## src/rtl/mem_access_stage.sv

```systemverilog
// mem_access_stage: pipeline memory stage. ALU ops pass through with no added latency.
// Loads and stores use a req/ack handshake and stall the pipe until ack or timeout.
module mem_access_stage #(
    parameter int TIMEOUT = 16
) (
    input  logic        clock,
    input  logic        clear,
    input  logic        in_valid,
    input  logic [15:0] alu_result,
    input  logic [15:0] store_data,
    input  logic [2:0]  Rdest_num,
    input  logic        Reg_write,
    input  logic        Mem_read,
    input  logic        Mem_write,
    output logic        mem_req,
    output logic        mem_we,
    output logic [15:0] mem_addr,
    output logic [15:0] mem_wdata,
    input  logic        mem_ack,
    input  logic [15:0] mem_rdata,
    output logic [15:0] data,
    output logic [2:0]  Rdest_num_out,
    output logic        Reg_write_out,
    output logic        wb_valid,
    output logic        stall,
    output logic        mem_err
);
    typedef enum logic {IDLE, BUSY} state_t;
    state_t     state, state_nxt;
    logic [7:0] cnt;
    logic [2:0] rd_q;
    logic       rw_q;
    logic       mem_op, busy, done;
    assign mem_op = in_valid & (Mem_read | Mem_write);
    assign busy   = state == BUSY;
    assign done   = busy & (mem_ack | (cnt == 8'(TIMEOUT - 1)));
    always_comb begin
        state_nxt     = state;
        data          = 16'h0;
        Rdest_num_out = 3'd0;
        Reg_write_out = 1'b0;
        wb_valid      = 1'b0;
        stall         = 1'b0;
        if (!clear && !busy) begin
            stall         = mem_op;
            state_nxt     = mem_op ? BUSY : IDLE;
            data          = mem_op ? 16'h0 : alu_result;
            Rdest_num_out = mem_op ? 3'd0 : Rdest_num;
            Reg_write_out = ~mem_op & Reg_write & in_valid;
            wb_valid      = ~mem_op & in_valid;
        end else if (!clear) begin
            stall         = ~done;
            wb_valid      = done;
            state_nxt     = done ? IDLE : BUSY;
            // mem_we doubles as the captured is_store flag; a timeout leaves data and write-enable at zero
            data          = mem_ack ? (mem_we ? mem_addr : mem_rdata) : 16'h0;
            Rdest_num_out = mem_ack ? rd_q : 3'd0;
            Reg_write_out = mem_ack & rw_q & ~mem_we;
        end
    end
    always_ff @(posedge clock) begin
        if (clear) begin
            state     <= IDLE;
            mem_req   <= 1'b0;
            mem_we    <= 1'b0;
            mem_addr  <= 16'h0;
            mem_wdata <= 16'h0;
            cnt       <= 8'd0;
            mem_err   <= 1'b0;
            rd_q      <= 3'd0;
            rw_q      <= 1'b0;
        end else begin
            state <= state_nxt;
            if (!busy && mem_op) begin
                mem_req   <= 1'b1;
                mem_we    <= Mem_write;
                mem_addr  <= alu_result;
                mem_wdata <= store_data;
                rd_q      <= Rdest_num;
                rw_q      <= Reg_write;
                cnt       <= 8'd0;
            end else if (done) begin
                mem_req <= 1'b0;
                if (!mem_ack) mem_err <= 1'b1;
            end else if (busy) begin
                cnt <= cnt + 8'd1;
            end
        end
    end
endmodule
```

## config.mk

```make
export PLATFORM = ihp-sg13g2
export DESIGN_NAME = mem_access_stage
export DESIGN_NICKNAME = d
export VERILOG_FILES = /design/src/rtl/mem_access_stage.sv
export SDC_FILE = /design/constraint.sdc
export NUM_CORES = 1
export LEC_CHECK = 0
export ABC_AREA = 1
export BUFFER_PORTS_ARGS = -buffer_cell sg13g2_buf_2
export CORE_ASPECT_RATIO = 0.7
export CORE_UTILIZATION = 50
export DETAILED_ROUTE_END_ITERATION = 12
export HOLD_SLACK_MARGIN = 0.02
export PLACE_DENSITY_LB_ADDON = 0.2
export SYNTH_ARGS = -nofsm -noshare
export SYNTH_HDL_FRONTEND = slang
export SYNTH_SLANG_ARGS = --single-unit
```

## constraint.sdc

```tcl
create_clock -name clock -period 1.1 [get_ports clock]
set_input_delay 0.165 -clock clock [delete_from_list [all_inputs] [get_ports clock]]
set_output_delay 0.165 -clock clock [all_outputs]
set_load 0.02 [all_outputs]
```

==> flow_metrics.env, run 1 <==
export IMPL_track_usage=0.0907
export IMPL_grt_max_degree=9
export IMPL_max_slew_worst_pin_slew_ps=191
export IMPL_critPathMaxFanout=8
export IMPL_slew_violations=0
export IMPL_syn_inst=301
export IMPL_io_pins=115
export IMPL_die_area_um2=17200
export IMPL_status="finished with violations"
export IMPL_wl_metal4_um=341
export IMPL_finalSetupViolCount=22
export IMPL_r2r_start="cnt[3]$_SDFFE_PP0P_"
export IMPL_viasPerCell=5.16
export IMPL_min_period_ps=1210
export IMPL_wl_metal2_um=5980
export IMPL_clock_latency_ps=230
export IMPL_gp_congestion=0.559
export IMPL_drtPass1Iterations=4
export IMPL_crit_buf_inv=3
export IMPL_layout_drive_gt1_share=0.384
export IMPL_setup_worst_path_end_class="output port"
export IMPL_die_h_um=115
export IMPL_coreArea_um2=8600
export IMPL_vias=2630
export IMPL_failed_checks="setup timing"
export IMPL_yosysSeqAreaShare=0.513
export IMPL_area_growth_pct=49.8
export IMPL_skew_ps=3.59
export IMPL_maxCapViolCount=0
export IMPL_clk_path_buf_depth=2
export IMPL_cts_sinks=48
export IMPL_cts_hold_buffers=0
export IMPL_drtAntennaViolNets=0
export IMPL_startpoint="busy$_SDFF_PP0_"
export IMPL_setup_tns_ps=-1600
export IMPL_crit_family="buffers and inverters"
export IMPL_hold_violations=0
export IMPL_cts_htree_levels=3
export IMPL_cts_made_buffers=9
export IMPL_overflow=0
export IMPL_yosys_cell_types_count=23
export IMPL_min_to="mem_wdata[6]$_SDFFE_PP0P_"
export IMPL_grt_pass1_wl_um=17100
export IMPL_nWellTaps=0
export IMPL_fillerInstances=353
export IMPL_finish_utilization=0.798
export IMPL_p_per_area_nw_per_um2=568
export IMPL_wl_metal3_um=5190
export IMPL_hold_depth=3
export IMPL_wl_um=11500
export IMPL_clk_pin_slew_worst_paths_ps=40
export IMPL_cp_start_kind="register"
export IMPL_synth_seq_cells=48
export IMPL_die_w_um=149
export IMPL_setup_slack_ps=-111
export IMPL_antenna_found_initial=0
export IMPL_r2r_cells=8
export IMPL_hold_class="input pin to register"
export IMPL_drv_fanout=0
export IMPL_critPathMaxStageDelay_ps=210
export IMPL_path_class="register to output port"
export IMPL_crit_required_ps=940
export IMPL_hpwl_um=8870
export IMPL_ir_drop_mv=6.42
export IMPL_reg2reg_to="cnt[7]$_SDFFE_PP0P_"
export IMPL_r2r_slack_ps=40
export IMPL_clockRootBuffer="buf_4"
export IMPL_rsz0062_at_grt="true"
export IMPL_hold_start="store_data[6]"
export IMPL_antenna_cells=0
export IMPL_synth_warnings=1
export IMPL_path_cells="nor2_2 > nand2_2 > buf_8 > buf_16 > o21ai_1 > buf_2"
export IMPL_leakage_nw=162
export IMPL_drc=0
export IMPL_io_buffer_count=114
export IMPL_fmax_mhz=826
export IMPL_crit_slowest_cell="dfrbpq_2"
export IMPL_tritoncts="done"
export IMPL_initial_core_util=0.533
export IMPL_crit_arrival_ps=1050
export IMPL_nNetsFinal=570
export IMPL_synth_area_per_cell_um2=15.2
export IMPL_rows=20
export IMPL_slew_headroom=0.924
export IMPL_synthesis_area_um2=4580
export IMPL_grt_pass1_vias=2695
export IMPL_drt_iter0_drc=156
export IMPL_wire_per_inst_um=22.6
export IMPL_post_route_period_util=1.10
## Yosys cell counts
library cell / count / area [µm²]
o21ai_1: 62 / 562
dfrbpq_1: 48 / 2350
inv_1: 47 / 256
a21oi_1: 45 / 408
nand2_1: 33 / 240
mux2_1: 16 / 290
buf_1: 11 / 79.8
nor2_1: 10 / 72.6
buf_2: 6 / 54.4
xnor2_1: 4 / 58.1
nand3_1: 3 / 27.2
and3_1: 2 / 25.4
nor2_2: 2 / 21.8
nor2b_2: 2 / 25.4
nor3_1: 2 / 18.1
buf_4: 1 / 14.5
inv_4: 1 / 10.9
nand2_2: 1 / 10.9
nand2b_1: 1 / 9.07
nand3b_1: 1 / 12.7
nand4_1: 1 / 10.9
nor3_2: 1 / 16.3
tiehi: 1 / 7.26
## power by group
part,switching (mW),internal (mW)
logic,0.365,0.328
registers,0.0500,2.50
clock network,0.356,0.300
total,0.770,3.13
## registers in the layout, indices dropped and copies added, names as in the netlist
| register | count |
|---|---|
| busy | 1 |
| cnt | 8 |
| mem_addr | 16 |
| mem_err | 1 |
| mem_req | 1 |
| mem_wdata | 16 |
| mem_we | 1 |
| rd_q | 3 |
| rw_q | 1 |
## metrics by stage
step / cells / hold WS (ps) / cell area, µm² / worst slack, ps / power (mW)
detailed placement: 484 / 281 / 6180 / -5.64 / 3.16
global route: 510 / 74.8 / 6870 / -210 / 4.04
CTS: 504 / 80.8 / 6680 / -137 / 3.88
global placement: 484 / 274 / 6180 / 44.1 / 3.15
floorplan: 348 / 221 / 4920 / 63.0 / 2.88
finish: 510 / 93.9 / 6870 / -111 / 3.90
## worst register-to-register path: stages (launching register included)
cell	delay, ps
dfrbpq_1	190
inv_1	60
nor3_2	120
buf_1	100
buf_2	80
nand3_1	140
nor2b_2	80
nand3_1	90
a21oi_1	80
## layer usage
layer,track usage,part of all wire,vias up
Metal2,0.230,0.52,1165
Metal3,0.144,0.45,65
Metal4,0.000557,0.030,0
Metal1,-,-,1400
Metal5,0,0,-
## cells in the final DEF (no fill, tap or decap), types with 3 or more instances in the layout
master	Yosys	layout
a21oi_1	45	44
buf_1	11	27
buf_16	0	4
buf_2	6	122
buf_4	1	16
buf_8	0	11
dfrbpq_1	48	39
dfrbpq_2	0	9
inv_1	47	42
inv_2	0	4
mux2_1	16	16
nand2_1	33	15
nand2_2	1	19
nand3_1	3	3
nor2_1	10	8
nor2_2	2	4
o21ai_1	62	62
tiehi	1	48
xnor2_1	4	4
## worst max-delay path by stage
stage	cells after the start	slack, ps	endpoint
after floorplan	5	60	data[7]
after global placement	7	40	data[2]
after detailed placement	7	-6	data[3]
after CTS	7	-140	wb_valid
after global routing	6	-210	data[10]
final	6	-110	data[10]
## area by class of cell
type / count / area, µm² / share of cell area
Clock buffer: 9 / 131 / 0.0190
Inverter: 48 / 279 / 0.0407
Multi-Input combinational cell: 186 / 1890 / 0.276
Sequential cell: 48 / 2370 / 0.345
Tie cell: 48 / 348 / 0.0507
Timing Repair Buffer: 171 / 1850 / 0.269
## kinds of logic after synthesis
group | count (synthesis) | share of synthesized area
other | 1 | 0.00158
AO/OA/AOI/OAI | 107 | 0.212
AND/OR/NAND/NOR | 59 | 0.107
multiplexers | 16 | 0.0633
XOR/XNOR | 4 | 0.0127
flip-flops | 48 | 0.513
buffers and inverters | 66 | 0.0907
## timing repair
item,in CTS,in global routing
gates resized for setup,45,27
setup endpoints to repair,22,46
pin swaps,5,9
setup buffers,12,11
No activity file was read; power rests on OpenSTA's default activity.
==> inputs of run 2 (changes only) <==
- GPL_TIMING_DRIVEN: unset -> 0
- RECOVER_POWER: unset -> 50
==> flow_metrics.env, run 2 (same netlist as run 1, synthesis figures left out) <==
export IMPL_switching_share=0.206
export IMPL_grt_pass1_vias=2790
export IMPL_fmax_mhz=797
export IMPL_vias=2747
export IMPL_final_common_cell="buf_2"
export IMPL_cts_htree_levels=3
export IMPL_die_w_um=149
export IMPL_grt_pass1_wl_um=18500
export IMPL_post_route_period_util=1.14
export IMPL_drv_fanout=0
export IMPL_hold_class="input pin to register"
export IMPL_drt_iter0_drc=145
export IMPL_layout_drive_gt1_share=0.283
export IMPL_final_cell_mix="buf_2, buf_1, o21ai_1"
export IMPL_clkPwrFrac=0.173
export IMPL_slew_headroom=0.926
export IMPL_status="finished with violations"
export IMPL_grt_max_degree=9
export IMPL_area_growth_pct=48.9
export IMPL_drtAntennaViolNets=0
export IMPL_track_usage=0.0977
export IMPL_io_buffer_count=114
export IMPL_cts_sinks=48
export IMPL_finish_utilization=0.794
export IMPL_wl_metal3_um=5760
export IMPL_clk_pin_slew_worst_paths_ps=50
export IMPL_gp_congestion=0.547
export IMPL_path_cells="nor2_2 > nand2_2 > buf_8 > buf_8 > o21ai_1 > buf_2"
export IMPL_tritoncts="done"
export IMPL_p_per_area_nw_per_um2=575
export IMPL_ir_drop_mv=10.5
export IMPL_clk_path_buf_depth=2
export IMPL_slew_violations=0
export IMPL_antenna_found_initial=0
export IMPL_crit_slowest_cell="dfrbpq_2"
export IMPL_wire_per_inst_um=24.5
export IMPL_crit_top_cell="buf_8"
export IMPL_instances_no_fill=523
export IMPL_cts_made_buffers=9
export IMPL_initial_core_util=0.533
export IMPL_r2r_cells=7
export IMPL_finalSetupViolCount=49
export IMPL_combPwrFrac=0.178
export IMPL_top_regs="mem_addr (16), mem_wdata (16), cnt (8)"
export IMPL_clockRootBuffer="buf_4"
export IMPL_skew_ps=6.10
export IMPL_setup_slack_ps=-154
export IMPL_viasPerCell=5.25
export IMPL_p_switching_mw=0.808
export IMPL_dp_cells=480
export IMPL_rows=20
export IMPL_wl_um=12800
export IMPL_pre_cts_ws_ps=-390
export IMPL_wl_metal2_um=6710
export IMPL_path_class="register to output port"
export IMPL_failed_checks="setup timing"
export IMPL_cp_start_kind="register"
export IMPL_maxCapViolCount=0
export IMPL_max_slew_worst_pin_slew_ps=186
export IMPL_critPathMaxStageDelay_ps=220
export IMPL_setup_worst_path_end_class="output port"
export IMPL_min_period_ps=1250
export IMPL_drc=0
export IMPL_leakage_nw=163
export IMPL_overflow=0
export IMPL_die_h_um=115
export IMPL_io_pins=115
export IMPL_critPathMaxFanout=4
export IMPL_antenna_cells=0
export IMPL_hold_violations=0
export IMPL_clock_latency_ps=240
export IMPL_p_seq_frac=0.648
export IMPL_drtPass1Iterations=4
export IMPL_wl_metal4_um=328
export IMPL_rsz0062_at_grt="true"
export IMPL_total_power_mw=3.93
export IMPL_hold_depth=3
export IMPL_crit_arrival_ps=1090
export IMPL_nWellTaps=0
export IMPL_p_int_mw=3.12
export IMPL_die_area_um2=17200
export IMPL_hpwl_um=9620
export IMPL_crit_required_ps=940
export IMPL_nNetsFinal=583
export IMPL_fin_hold_ws_ps=89.2
export IMPL_coreArea_um2=8600
-- run 2: cell types whose count changed in the layout (fill, tap and decap cells not counted), sizes merged --
| cell | before | now |
|---|---|---|
| buf | 180 | 192 |
| dlygate4sd1 | 0 | 1 |
-- run 2: timing repair --
item	in CTS	in global routing
setup endpoints to repair	54	51
gates resized for setup	53	28
setup buffers	15	38
cloned	0	0
pin swaps	8	12
hold buffers	0	0
endpoints found under the hold margin	0	0
-- run 2: final cells by class --
type / instances / area, µm²
plain buffers: 17 / 205
repair buffers: 167 / 1640
multi-input cells: 186 / 1850
inverters: 48 / 281
tie cells: 48 / 348
fillers: 362 / 1770
clock buffers: 9 / 131
flip-flops and latches: 48 / 2370
-- run 2: path summary, 6_finish.rpt --
check	slack, ps	startpoint	end
max reg2reg	-110	busy$_SDFF_PP0_	mem_wdata[14]$_SDFFE_PP0P_
min	90	store_data[12]	mem_wdata[12]$_SDFFE_PP0P_
max	-150	busy$_SDFF_PP0_	data[7]
min reg2reg	300	mem_err$_SDFFE_PP0P_	mem_err$_SDFFE_PP0P_
-- run 2: critical path, delay by kind of cell, from the launching register on --
kind	cells	cell delay [ps]
buffers and inverters	3	320
AOI/OAI and AO/OA	1	100
and+or+nand+nor	2	210
DFF	1	220
-- run 2: routing by layer --
layer / track usage / part of all wire
Metal2: 0.235 / 0.52
Metal3: 0.162 / 0.45
Metal4: 0.00306 / 0.026
Metal5: 0 / 0.00031
-- run 2: metrics by stage --
| stage | TNS [ps] | area [µm²] |
|---|---|---|
| 4_1_cts | -2320 | 6640 |
| 3_3_place_gp | -383 | 5960 |
| 6_report | -4710 | 6830 |
| 5_1_grt | -8010 | 6830 |
| 2_1_floorplan | 0 | 4920 |
| 3_5_place_dp | -9980 | 6090 |
-- run 2: power groups by stage --
stage               clock network, mW  logic [mW]  registers, mW
floorplan                           0       0.267           2.62
global placement                    0       0.553           2.57
detailed placement                  0       0.591           2.57
CTS                             0.681       0.681           2.55
global route                    0.753       0.757           2.55
finish                          0.681       0.700           2.55
==> inputs of run 3 (changes only) <==
- SETUP_SLACK_MARGIN: unset -> 0.1
==> flow_metrics.env, run 3 (same netlist as run 1, synthesis figures left out) <==
export IMPL_drc=0
export IMPL_min_period_ps=1480
export IMPL_crit_arrival_ps=1590
export IMPL_track_usage=0.115
export IMPL_grt_pass1_vias=3147
export IMPL_clock_latency_ps=240
export IMPL_drtAntennaViolNets=0
export IMPL_final_cell_mix="buf_2, o21ai_1, buf_1"
export IMPL_viasPerCell=6.44
export IMPL_cp_depth=12
export IMPL_hold_class="input pin to register"
export IMPL_gp_congestion=0.556
export IMPL_maxCapViolCount=0
export IMPL_cp_start_kind="register"
export IMPL_postPlaceCellArea_um2=6110
export IMPL_skew_ps=12.8
export IMPL_hold_start="store_data[11]"
export IMPL_layout_drive_gt1_share=0.409
export IMPL_max_slew_worst_pin_slew_ps=222
export IMPL_fmax_mhz=675
export IMPL_clk_pin_slew_worst_paths_ps=50
export IMPL_io_pins=115
export IMPL_io_buffer_count=114
export IMPL_finish_utilization=0.929
export IMPL_ir_drop_mv=8.37
export IMPL_r2r_start="cnt[0]$_SDFFE_PP0P_"
export IMPL_p_per_area_nw_per_um2=540
export IMPL_top_regs="mem_addr (16), mem_wdata (16), cnt (8)"
export IMPL_drt_iter0_drc=395
export IMPL_setup_worst_path_end_class="register"
export IMPL_path_cells="nand2_2 > nor3_2 > buf_1 > buf_1 > buf_1 > buf_1 > buf_2 > buf_1 > buf_8 > nand4_1 > buf_1 > a21oi_1"
export IMPL_final_common_cell="buf_2"
export IMPL_die_h_um=115
export IMPL_clk_path_buf_depth=2
export IMPL_die_w_um=149
export IMPL_fin_area_um2=7990
export IMPL_path_class="register to register"
export IMPL_rows=20
export IMPL_area_growth_pct=74.3
export IMPL_failed_checks="setup timing"
export IMPL_post_route_period_util=1.35
export IMPL_crit_family="buffers and inverters"
export IMPL_leakage_nw=141
export IMPL_wl_metal3_um=7880
export IMPL_cts_htree_levels=3
export IMPL_wl_metal4_um=2360
export IMPL_grt_pass1_wl_um=21600
export IMPL_rsz0062_at_grt="true"
export IMPL_wire_per_inst_um=35.2
export IMPL_crit_top_cell="buf_1"
export IMPL_min_to="mem_wdata[11]$_SDFFE_PP0P_"
export IMPL_grt_max_degree=9
export IMPL_crit_required_ps=1210
export IMPL_crit_slowest_cell="dfrbpq_2"
export IMPL_finalSetupViolCount=63
export IMPL_nWellTaps=0
export IMPL_vias=3543
export IMPL_slew_headroom=0.912
export IMPL_clockRootBuffer="buf_4"
export IMPL_cts_made_buffers=9
export IMPL_die_area_um2=17200
export IMPL_r2r_slack_ps=-380
export IMPL_tritoncts="done"
export IMPL_critPathMaxStageDelay_ps=200
export IMPL_crit_buf_inv=8
export IMPL_hold_depth=3
export IMPL_hpwl_um=9790
export IMPL_overflow=0
export IMPL_nNetsFinal=610
export IMPL_drtPass1Iterations=5
export IMPL_setup_slack_ps=-381
export IMPL_hold_violations=0
export IMPL_initial_core_util=0.533
export IMPL_slew_violations=0
export IMPL_wl_um=19400
export IMPL_wl_metal2_um=9040
export IMPL_fin_hold_ws_ps=94.0
export IMPL_coreArea_um2=8600
export IMPL_r2r_cells=12
export IMPL_antenna_cells=0
export IMPL_antenna_found_initial=0
export IMPL_cts_sinks=48
export IMPL_status="finished with violations"
export IMPL_reg2reg_to="cnt[5]$_SDFFE_PP0P_"
export IMPL_setup_tns_ps=-8780
export IMPL_drv_fanout=0
export IMPL_critPathMaxFanout=2
run 3: changes by cell type in the layout (fill, tap and decap cells not counted), sizes merged:
cell         before  now
buf             192  220
dlygate4sd1       1    0
run 3: through the flow:
stage	power, mW	instances	setup slack (ps)
2_1_floorplan	2.89	348	103
3_5_place_dp	3.17	480	-412
3_3_place_gp	3.12	462	-66.6
6_report	4.32	550	-381
4_1_cts	3.98	528	-170
5_1_grt	4.42	550	-503
run 3: layer usage:
metal,track usage,part of all wire,up-vias
Metal1,-,-,1477
Metal2,0.284,0.47,1734
Metal3,0.178,0.41,318
Metal4,0.0164,0.12,14
Metal5,0,0.0049,-
run 3: worst max path at each step:
stage,start,endpoint
finish,cnt[0]$_SDFFE_PP0P_,cnt[5]$_SDFFE_PP0P_
global route,cnt[1]$_SDFFE_PP0P_,cnt[5]$_SDFFE_PP0P_
CTS,mem_we$_SDFFE_PP0P_,data[10]
detailed placement,mem_we$_SDFFE_PP0P_,data[10]
global placement,cnt[0]$_SDFFE_PP0P_,wb_valid
floorplan,cnt[0]$_SDFFE_PP0P_,wb_valid
run 3: tightest hold or removal path, stage by stage:
cell     delay (ps)
buf_2            60
inv_1            30
a21oi_1          50
run 3: area by class of cell:
cell class	count	area (µm²)
buffer	18	410
clock buffer	9	131
fill	195	613
inverter	48	292
multi-input combinational	186	2000
sequential	48	2370
tie	48	348
timing repair buffer	193	2440
run 3: power by group:
part           internal [mW]  switching, mW
clock                  0.302          0.418
combinational          0.522          0.512
sequential              2.50         0.0649
run 3: what timing repair did:
item                       in CTS  in global routing
hold buffers                    0                  0
setup buffers                  39                 22
pin swaps                      16                 27
resized for setup              78                101
setup endpoints to repair      61                 67
